**config.mk**
```make
export PLATFORM = ihp-sg13g2
export DESIGN_NAME = decrement_counter
export DESIGN_NICKNAME = d
export VERILOG_FILES = /design/src/rtl/decrement_pkg.sv /design/src/rtl/decrement_next.sv /design/src/rtl/decrement_counter.sv
export SDC_FILE = /design/constraint.sdc
export NUM_CORES = 1
export LEC_CHECK = 0
export BUFFER_PORTS_ARGS = -buffer_cell sg13g2_buf_4
export CORE_AREA = 24 24 87 90
export DETAILED_ROUTE_END_ITERATION = 12
export DIE_AREA = 0 0 111 114
export PLACE_DENSITY = 0.44
export SLEW_MARGIN = 30
export SYNTH_ARGS = -nofsm -noshare
export SYNTH_HDL_FRONTEND = slang
export SYNTH_SLANG_ARGS = --single-unit
```
**constraint.sdc**
```tcl
create_clock -name clk -period 2.59 [get_ports clk]
set_input_delay 0.259 -clock clk [delete_from_list [all_inputs] [get_ports clk]]
set_output_delay 0.259 -clock clk [all_outputs]
set_load 0.005 [all_outputs]
```
**src/rtl/decrement_pkg.sv**
```systemverilog
// Shared mode encoding for the decrementing counter family.
// The enum and the matching constants are used by other counter blocks too.
package decrement_pkg;

    typedef enum logic [1:0] {
        MODE_WRAP   = 2'd0,
        MODE_SAT    = 2'd1,
        MODE_RELOAD = 2'd2
    } mode_e;

    localparam logic [1:0] MODE_WRAP_ENC   = 2'd0;
    localparam logic [1:0] MODE_SAT_ENC    = 2'd1;
    localparam logic [1:0] MODE_RELOAD_ENC = 2'd2;
    localparam int         NUM_MODES       = 3;

    function automatic bit mode_supported(input mode_e mode);
        return (mode == MODE_WRAP) || (mode == MODE_SAT) || (mode == MODE_RELOAD);
    endfunction

endpackage

```
**src/rtl/decrement_next.sv**
```systemverilog
// Combinational WIDTH-bit subtract-by-one with borrow out.
// The borrow is 1 exactly when value is zero, in which case value_dec is all ones.
module decrement_next #(
    parameter int WIDTH = 8
) (
    input  logic [WIDTH-1:0] value,
    output logic [WIDTH-1:0] value_dec,
    output logic             borrow
);

    localparam logic [WIDTH:0] ONE = (WIDTH + 1)'(1);

    logic [WIDTH:0] diff;

    // One extra bit on the left catches the borrow out of the MSB.
    assign diff      = {1'b0, value} - ONE;
    assign value_dec = diff[WIDTH-1:0];
    assign borrow    = diff[WIDTH];

endmodule

```
**src/rtl/decrement_counter.sv**
```systemverilog
// Loadable down-counter with a selectable underflow policy (wrap, saturate, reload).
// Q and Cout are registered; Zero is decoded from Q only.
module decrement_counter
    import decrement_pkg::*;
#(
    parameter int    WIDTH = 8,
    parameter mode_e MODE  = MODE_WRAP
) (
    input  logic             clk,
    input  logic             reset,
    input  logic             load,
    input  logic [WIDTH-1:0] D,
    input  logic             en,
    output logic [WIDTH-1:0] Q,
    output logic             Cout,
    output logic             Zero
);

    if (WIDTH < 1) begin : g_bad_width
        $error("decrement_counter: WIDTH must be >= 1");
    end

    if (!mode_supported(MODE)) begin : g_bad_mode
        $error("decrement_counter: unsupported MODE value");
    end

    logic [WIDTH-1:0] reload_q;
    logic [WIDTH-1:0] dec_value;
    logic             borrow;

    decrement_next #(
        .WIDTH(WIDTH)
    ) u_next (
        .value    (Q),
        .value_dec(dec_value),
        .borrow   (borrow)
    );

    always_ff @(posedge clk) begin
        if (reset) begin
            Q        <= '0;
            reload_q <= '0;
            Cout     <= 1'b0;
        end else if (load) begin
            Q        <= D;
            reload_q <= D;
            Cout     <= 1'b0;
        end else if (en) begin
            if (!borrow) begin
                Q    <= dec_value;
                Cout <= 1'b0;
            end else begin
                // Underflow: the policy decides both the new count and the pulse.
                unique case (MODE)
                    MODE_WRAP: begin
                        Q    <= dec_value;
                        Cout <= 1'b1;
                    end
                    MODE_SAT: begin
                        Q    <= '0;
                        Cout <= 1'b0;
                    end
                    MODE_RELOAD: begin
                        Q    <= reload_q;
                        Cout <= 1'b1;
                    end
                    default: begin
                        Q    <= Q;
                        Cout <= 1'b0;
                    end
                endcase
            end
        end else begin
            Cout <= 1'b0;
        end
    end

    assign Zero = (Q == '0);

endmodule

```
==> summary.txt, run 1 <==
Clock network
  – Clk sinks: 9
  – Num CTS Buffers: 3
  – CTS tree: built
  – Deepest clock path buffer count: 2
  – Worst skew pair latency: between 150 and 200 ps
  – H-tree levels: 1
  – Root buf cell: buf_2
  – Post-cts sizing count: 0
  – Post CTS Setup Buffer Count: 0
  – Clk slew on worst S/H paths: approximately 60 ps
  – Hold buffer count at cts: 0

Synth
  – Average size of a mapped cell: 16.3 µm²
  – Synth unique cells: 18
  – Synth area leader: dfrbpq_1
  – Most frequent cell after synthesis: dfrbpq_1
  – Main synth FF type: dfrbpq_1
  – #FFs+latches synth: 9
  – Synthesized instance count: 54
  – Largest cells by area after synthesis: dfrbpq_1 (50%), o21ai_1 (8.2%), a21oi_1 (7.2%)
  – Synth top area share: between 50% and 60%
  – Seq/Total Area, Yosys: 50.0%
  – Yosys warns: 1
  – Mapped Area: roughly 900 µm²
  – Post-synth top cells: dfrbpq_1 (9), o21ai_1 (8), a21oi_1 (7), nor2b_1 (5), xor2_1 (4)

Detailed routing
  – WL per Instance: 23.2 µm
  – DR pass1 iterations: 2
  – Vias: about 420
  – DR WL Metal3: ~910 µm
  – Routed length on Metal2: ~1.1 mm
  – Antenna viol nets, final: 0
  – # DRC: 0
  – Routed wl Metal4: 0 µm
  – Number of DRC markers in iteration 0: 36
  – Final WL: 2.02 mm
  – Vias per cell: roughly 4.9

Die
  – Tapcell Cnt: 0
  – Core area: about 3800 µm²
  – Die area: 12700 µm²
  – DIE HEIGHT: between 100 and 150 µm
  – Num ports: 22
  – Starting Density: between 20% and 30%
  – Die width: between 100 and 150 µm
  – Cell row count: 16

Hold path
  – Cells on Worst Hold Path: 2
  – Worst min path class: primary input to flip-flop

Critical path
  – CP Max Fanout: 5
  – Worst path bufs/invs: 1
  – Crit-path cells: nor4_2 > nand3b_1 > nor2_1 > buf_4
  – Setup crit start kind: flip-flop
  – Crit path required time: ~2300 ps
  – R2R cell count: 4
  – Crit path kind: flip-flop to primary output
  – Path length in cells of the critical path: 4
  – Kind of cell adding the most delay to the critical path: simple AND/OR/NAND/NOR gates
  – CP max stage delay: roughly 230 ps
  – CP Data Arrival Time: 1030 ps
  – Critical Path Sink Type: primary output
  – Slowest cell on crit path: dfrbpq_1

STA
  – Crit share post-route: between 40 and 50%
  – Tightest Pin Transition: 196 ps
  – Unrepaired setup endpoints after global routing: no
  – Setup violators final: 0
  – Max-fanout violation count: 0
  – Clock skew: around 7.0 ps
  – Hold Vio Cnt, Final: 0
  – Pins over their slew limit: 0
  – Final min period: 1290 ps
  – Setup TNS Final: 0 ps
  – Slew headroom: 92.2%
  – Fmax: a little under 0.8 GHz

Power
  – Power, Total: between 0.0003 and 0.0004 W
  – Pwr dens: between 200 and 250 nW/µm²
  – Max VDD drop: between 1 and 1.5 mV
  – P_leak: between 150 and 200 nW

Placed design
  – Placed Area: about 1200 µm²
  – Hpwl dp: about 1.7 mm
  – Placer Congestion: 0.497
  – IO Port Bufs: 21

Finish
  – Post-route core utilization: between 30% and 40%
  – Share of layout cells above drive strength 1: roughly 29%
  – Total Nets Final: 100
  – Final instance area: between 1000 and 1500 µm²
  – Ant. Diodes: 0
  – Area delta synth->final: 44.9%

GRT
  – First-pass GRT wire length: 3.23 mm
  – Pin count of the biggest net entering global routing: 9
  – Initial antenna violation count: 0
  – Total global routing overflow: 0
  – GRT Total Usage: ~2.4%
  – Number of global-route vias before repair: about 480

Status
  – Run status: complete, no violations

Run
  – Number of max-cap violations: 0
per-layer routing:
layer   up-vias  share of wire (%)  global-route usage [%]
Metal1      253                  -                       -
Metal2      170                 55                    5.71
Metal3        0                 45                    4.21
Metal4        0                  0                       0
Metal5        -                  0                       0
layout make-up:
type | instances | area, µm²
fill | 270 | 2530
sequential | 9 | 441
multi-input combinational | 40 | 410
timing repair buffer | 22 | 312
tie | 9 | 65.3
clock buffer | 3 | 27.2
inverter | 3 | 16.3
clock inverter | 1 | 5.44
registers in the layout, summed over array words and instances (netlist names):
signal / cells
Cout: 1
Q: 8
power by group:
part,total [W],switching (W),internal (W)
Sequential,0.000206,0.00000720,0.000199
Clock,0.0000559,0.0000316,0.0000242
Combinational,0.0000536,0.0000215,0.0000321
Total,0.000315,0.0000603,0.000255
through the flow:
step | setup WS (ps) | cells | hold slack, ps
after floorplan | 1690 | 62 | 294
after global placement | 1530 | 83 | 328
after detailed placement | 1500 | 83 | 328
after CTS | 1290 | 87 | 224
after global routing | 1180 | 87 | 215
final | 1300 | 87 | 228
path summary, 6_finish.rpt:
| path | from | endpoint | slack [ps] |
|---|---|---|---|
| worst min-delay path | reset | Q[0]$_SDFFE_PP0P_ | 230 |
| worst max-delay path | Q[1]$_SDFFE_PP0P_ | Zero | 1300 |
| worst max register to register | Q[1]$_SDFFE_PP0P_ | Q[7]$_SDFFE_PP0P_ | 1580 |
| worst min register to register | Q[7]$_SDFFE_PP0P_ | Cout$_SDFF_PP0_ | 330 |
cell families after synthesis:
| logic type | count (synthesis) | synth area share, % |
|---|---|---|
| compound gates | 16 | 16.7 |
| xor+xnor | 6 | 9.88 |
| buf+inv | 4 | 2.68 |
| flops | 9 | 50.0 |
| other cells | 1 | 0.823 |
| simple gates | 18 | 20.0 |
layout by cell type, fill, tap and decap left out:
cell      count
or2_1         1
nand3b_1      2
nor4_2        1
buf_2         3
tiehi         9
nor3_1        1
nand2_1       3
xnor2_1       2
buf_4        21
nand3_1       2
xor2_1        4
a22oi_1       1
nor4_1        1
dfrbpq_1      9
o21ai_1       8
a21oi_1       7
inv_1         4
nor2_1        2
buf_1         1
nor2b_1       5
No activity file was read; power rests on OpenSTA's default activity.
==> inputs of run 2 (changes only) <==
==> constraint.sdc (replaced) <==
create_clock -name clk -period 1.3 [get_ports clk]
set_input_delay 0.13 -clock clk [delete_from_list [all_inputs] [get_ports clk]]
set_output_delay 0.13 -clock clk [all_outputs]
set_load 0.005 [all_outputs]
==> summary.txt, run 2 (same netlist as run 1, synthesis figures left out) <==
GRT
  – First-pass GRT wire length: 3.00 mm (-7.1%)
  – Initial antenna violation count: 0 (unchanged)
  – GRT Total Usage: 2.33% (-0.11 points)
  – Number of global-route vias before repair: 479 (-0.83%)
  – Total global routing overflow: 0 (unchanged)
  – Pin count of the biggest net entering global routing: 9 (unchanged)

Finish
  – Fillers: 262 (-3.0%)
  – Top reg by flops: Q
  – Commonest non-fill, non-tap cells in the layout: buf_4 (21), dfrbpq_1 (9), tiehi (9)
  – Top Registers: Q x8, Cout x1
  – Total Nets Final: 100 (unchanged)
  – Area occupied by multi-input gates: 410 µm² (unchanged)
  – Commonest non-fill, non-tap cell in the layout: buf_4
  – FF+latch area: 441 µm² (unchanged)
  – Non-Filler Instances: 87 (unchanged)
  – Max FFs per register: 8 (unchanged)
  – Share of layout cells above drive strength 1: 28.7% (unchanged)
  – Area delta synth->final: 44.9% (unchanged)
  – Ant. Diodes: 0 (unchanged)

Placed design
  – Placer Congestion: 0.497 (about the same)
  – Hpwl dp: 1.71 mm (+0.87%)
  – IO Port Bufs: 21 (unchanged)
  – Placed Cells: 83 (unchanged)

Detailed routing
  – Antenna viol nets, final: 0 (unchanged)
  – Routed wl Metal4: 0 µm (unchanged)
  – WL per Instance: 22.7 µm (-1.9%)
  – # DRC: 0 (unchanged)
  – Routed length on Metal2: 1.10 mm (-1.4%)
  – DR WL Metal3: 882 µm (-2.6%)
  – Number of DRC markers in iteration 0: 8 (-78%)
  – Final WL: 1.98 mm (-1.9%)
  – Vias: 427 (+0.95%)
  – Vias per cell: 4.91 (+0.95%)
  – DR pass1 iterations: 2 (unchanged)
  – Uppermost layer routed: Metal3

STA
  – Clock skew: 7.83 ps (+0.812 ps)
  – Crit share post-route: between 80% and 90%
  – Setup TNS Final: 0 ps (unchanged)
  – Hold Vio Cnt, Final: 0 (unchanged)
  – Pins over their slew limit: 0 (unchanged)
  – Slew headroom: 92.1% (about the same)
  – Fmax: roughly 0.9 GHz
  – Max-fanout violation count: 0 (unchanged)
  – Final min period: ~1100 ps
  – Tightest Pin Transition: 197 ps (+0.986 ps)
  – Setup violators final: 0 (unchanged)
  – Unrepaired setup endpoints after global routing: no
  – Min Hold Slack: 97.9 ps (-130 ps)

Critical path
  – Setup crit start kind: flip-flop
  – Kind of cell adding the most delay to the critical path: simple AND/OR/NAND/NOR gates
  – Crit path required time: 1170 ps (-1160 ps)
  – Crit-path cells: nor4_2 > nand3b_1 > nor2_1 > buf_4
  – Slowest cell on crit path: dfrbpq_1
  – CP Data Arrival Time: 1010 ps (-20 ps)
  – Crit path kind: flip-flop to primary output
  – CP Max Fanout: 5 (unchanged)
  – CP max stage delay: 230 ps (about the same)
  – Critical Path Sink Type: primary output
  – Worst path bufs/invs: 1 (unchanged)

Power
  – NetSw: 0.000118 W (+95%)
  – Clk pwr share: 17.4% (-0.3 points)
  – Flop pwr share: 65.5% (+0.2 points)
  – Pwr dens: 490 nW/µm² (+98%)
  – Sw Share: 18.8% (-0.33 points)
  – Max VDD drop: 2.55 mV (+91%)
  – Combinational fraction of design power: 17.0% (about the same)
  – P_leak: 163 nW (+0.49%)
  – Pint: 0.000508 W (+99%)

Clock network
  – H-tree levels: 1 (unchanged)
  – Num CTS Buffers: 3 (unchanged)
  – Hold buffer count at cts: 0 (unchanged)
  – Clk sinks: 9 (unchanged)
  – Clk slew on worst S/H paths: 60 ps (about the same)
  – Post-cts sizing count: 0 (unchanged)
  – Worst skew pair latency: 160 ps (about the same)
  – Deepest clock path buffer count: 2 (unchanged)
  – Post CTS Setup Buffer Count: 0 (unchanged)
  – Root buf cell: buf_2
  – CTS tree: built

Die
  – Starting Density: 23.2% (unchanged)
  – Core area: 3800 µm² (unchanged)
  – Die area: 12700 µm² (unchanged)
  – Die width: 111 µm (unchanged)
  – DIE HEIGHT: 114 µm (unchanged)
  – Num ports: 22 (unchanged)
  – Cell row count: 16 (unchanged)
  – Tapcell Cnt: 0 (unchanged)

Hold path
  – Worst min path class: primary input to flip-flop

Status
  – Run status: complete, no violations

Run
  – Number of max-cap violations: 0 (unchanged)
run 2: cell type report:
cell class	count	area share, %
tie	9	5.11
clock inverter	1	0.426
clock buffer	3	2.13
timing repair buffer	22	24.4
inverter	3	1.28
multi-input combinational	40	32.1
sequential	9	34.5
run 2: per-layer routing:
metal	up-vias	track usage (%)
Metal1	249	-
Metal2	178	5.28
Metal3	0	4.15
Metal4	0	0
Metal5	-	0
run 2: stage by stage:
step	worst slack [ps]	total power, W	utilization [%]	cell area (µm²)
global route	20.1	0.000661	33.6	1280
finish	158	0.000626	33.6	1280
CTS	126	0.000636	33.6	1280
detailed placement	321	0.000525	32.7	1240
floorplan	417	0.000464	-	940
global placement	357	0.000526	32.7	1240
run 2: worst reg2reg max path: cells and delay by family (launching register included):
| family | cells | stage delay [ps] |
|---|---|---|
| compound gates | 1 | 80 |
| xor+xnor | 1 | 140 |
| flops | 1 | 230 |
| simple gates | 2 | 420 |
run 2: power by group through the flow:
| stage | sequential, W | clock (W) | combinational [W] |
|---|---|---|---|
| floorplan | 0.000414 | 0 | 0.0000502 |
| global placement | 0.000416 | 0 | 0.000109 |
| detailed placement | 0.000417 | 0 | 0.000109 |
| CTS | 0.000410 | 0.000117 | 0.000109 |
| global route | 0.000412 | 0.000130 | 0.000119 |
| finish | 0.000410 | 0.000109 | 0.000106 |
run 2: final timing paths:
kind	start	end	slack, ps	cells after the start
setup / recovery	Q[1]$_SDFFE_PP0P_	Zero	160	4
hold reg to reg	Q[7]$_SDFFE_PP0P_	Cout$_SDFF_PP0_	330	1
hold / removal	reset	Q[0]$_SDFFE_PP0P_	100	2
setup reg to reg	Q[1]$_SDFFE_PP0P_	Q[7]$_SDFFE_PP0P_	310	4
==> inputs of run 3 (changes only) <==
--- a/config.mk
+++ b/config.mk
@@ -5,11 +5,11 @@
 export SDC_FILE = /design/constraint.sdc
 export NUM_CORES = 1
 export LEC_CHECK = 0
-export BUFFER_PORTS_ARGS = -buffer_cell sg13g2_buf_4
 export CORE_AREA = 24 24 87 90
 export DETAILED_ROUTE_END_ITERATION = 12
 export DIE_AREA = 0 0 111 114
-export PLACE_DENSITY = 0.44
+export DONT_BUFFER_PORTS = 1
+export PLACE_DENSITY = 0.37
 export SLEW_MARGIN = 30
 export SYNTH_ARGS = -nofsm -noshare
 export SYNTH_HDL_FRONTEND = slang
==> summary.txt, run 3 (same netlist as run 1, synthesis figures left out) <==
Die
  – Starting Density: 23.2% (unchanged)
  – DIE HEIGHT: 114 µm (unchanged)
  – Cell row count: 16 (unchanged)
  – Tapcell Cnt: 0 (unchanged)
  – Die area: 12700 µm² (unchanged)
  – Num ports: 22 (unchanged)
  – Core area: 3800 µm² (unchanged)
  – Die width: 111 µm (unchanged)

Placed design
  – Placer Congestion: 0.506 (+1.7%)
  – IO Port Bufs: 0 (-100%)
  – Placed Cells: 63 (-24%)
  – Hpwl dp: 1.66 mm (-2.5%)

Detailed routing
  – Routed length on Metal2: 953 µm (-13%)
  – Routed wl Metal4: 13 µm (+13 µm)
  – WL per Instance: 29.2 µm (+29%)
  – Antenna viol nets, final: 0 (unchanged)
  – Final WL: 1.99 mm (+0.51%)
  – Number of DRC markers in iteration 0: 24 (+16)
  – Vias: 392 (-8.2%)
  – DR pass1 iterations: 2 (unchanged)
  – Vias per cell: 5.76 (+17%)
  – # DRC: 0 (unchanged)
  – DR WL Metal3: 1.02 mm (+16%)

GRT
  – Total global routing overflow: 0 (unchanged)
  – Pin count of the biggest net entering global routing: 8 (-1)
  – Top Usage Layer GRT: Metal2
  – Number of global-route vias before repair: 388 (-19%)
  – Initial antenna violation count: 0 (unchanged)
  – First-pass GRT wire length: 2.80 mm (-6.5%)
  – GRT Total Usage: 2.26% (-0.066 points)
  – GR Layer Usage Metal3: 4.23% (+0.085 points)
  – Global Route Metal2 Usage: 4.86% (-0.42 points)
  – Metal4 GRT Util: 0% (unchanged)

Finish
  – Ant. Diodes: 0 (unchanged)
  – Top reg by flops: Q
  – Top Registers: Q x8, Cout x1
  – Non-Filler Instances: 68 (-22%)
  – Share of layout cells above drive strength 1: 5.88% (-23 points)
  – Post-route core utilization: 26.2% (-7.4 points)
  – Commonest non-fill, non-tap cells in the layout: dfrbpq_1 (9), tiehi (9), o21ai_1 (8)
  – Total Nets Final: 81 (-19%)
  – Max FFs per register: 8 (unchanged)
  – Fillers: 274 (+4.6%)
  – Area delta synth->final: 13.0%

Critical path
  – Setup crit start kind: flip-flop
  – CP Data Arrival Time: 940 ps (-70 ps)
  – Worst path bufs/invs: 0 (-1)
  – Crit path kind: flip-flop to primary output
  – CP Max Fanout: 5 (unchanged)
  – Crit-path cells: nor4_2 > nand3b_1 > nor2_1
  – Crit path required time: 1170 ps (about the same)
  – CP max stage delay: 240 ps (about the same)
  – Kind of cell adding the most delay to the critical path: simple AND/OR/NAND/NOR gates
  – Slowest cell on crit path: dfrbpq_1
  – Critical Path Sink Type: primary output

STA
  – Final min period: 1070 ps (-69.9 ps)
  – Pins over their slew limit: 0 (unchanged)
  – Slew headroom: 92.2% (+0.098 points)
  – Crit share post-route: 82.5% (-5.4 points)
  – Setup TNS Final: 0 ps (unchanged)
  – Max-fanout violation count: 0 (unchanged)
  – Unrepaired setup endpoints after global routing: no
  – Setup violators final: 0 (unchanged)
  – Clock skew: 9.32 ps (+1.49 ps)
  – Fmax: 0.933 GHz (+6.5%)
  – Tightest Pin Transition: 194 ps (-2.46 ps)
  – Hold Vio Cnt, Final: 0 (unchanged)

Power
  – Pwr dens: 588 nW/µm² (+20%)
  – Power, Total: 0.000585 W (-6.4%)
  – Max VDD drop: 2.71 mV (+6.2%)
  – P_leak: 176 nW (+7.9%)

Clock network
  – CTS tree: built
  – Post CTS Setup Buffer Count: 0 (unchanged)
  – H-tree levels: 1 (unchanged)
  – Num CTS Buffers: 3 (unchanged)
  – Deepest clock path buffer count: 2 (unchanged)
  – Clk sinks: 9 (unchanged)
  – Worst skew pair latency: 160 ps (about the same)
  – Root buf cell: buf_2
  – Clk slew on worst S/H paths: 60 ps (about the same)

Run
  – Number of max-cap violations: 0 (unchanged)

Status
  – Run status: complete, no violations

Hold path
  – Worst min path class: primary input to flip-flop
run 3: layer usage:
metal	up-vias	share of wire, %
Metal4	0	0.65
Metal1	212	-
Metal5	-	0
Metal2	178	48
Metal3	2	51
run 3: repair_timing:
action | 4_1_cts | 5_1_grt
resized for setup | 0 | 0
hold buffers | 0 | 1
hold endpoints to repair | 0 | 2
run 3: final timing paths:
check / startpoint / endpoint / slack [ps] / depth (start not counted)
setup reg to reg: Q[1]$_SDFFE_PP0P_ / Q[7]$_SDFFE_PP0P_ / 300 / 4
hold reg to reg: Q[7]$_SDFFE_PP0P_ / Cout$_SDFF_PP0_ / 350 / 1
setup / recovery: Q[1]$_SDFFE_PP0P_ / Zero / 230 / 3
hold / removal: load / Q[0]$_SDFFE_PP0P_ / 60 / 2
run 3: layout make-up:
cell class              count  area, µm²  area share (%)
clock inverters             1       5.44           0.546
repair buffers              3       30.8            3.10
inverters                   3       16.3            1.64
tie cells                   9       65.3            6.56
clock buffers               3       27.2            2.73
multi-input cells          40        410            41.2
flip-flops and latches      9        441            44.3
run 3: where the power goes:
group / total [W] / switching [W] / internal [W]
combinational: 0.0000605 / 0.0000305 / 0.0000300
sequential: 0.000413 / 0.0000175 / 0.000396
clock: 0.000112 / 0.0000633 / 0.0000483
total: 0.000585 / 0.000111 / 0.000474
run 3: stage by stage:
step	hold WS, ps	worst slack, ps	instance area [µm²]
after floorplan	183	417	940
after global placement	188	336	947
after detailed placement	187	311	947
after CTS	0.970	157	980
after global routing	54.6	81.9	996
final	63.2	228	996
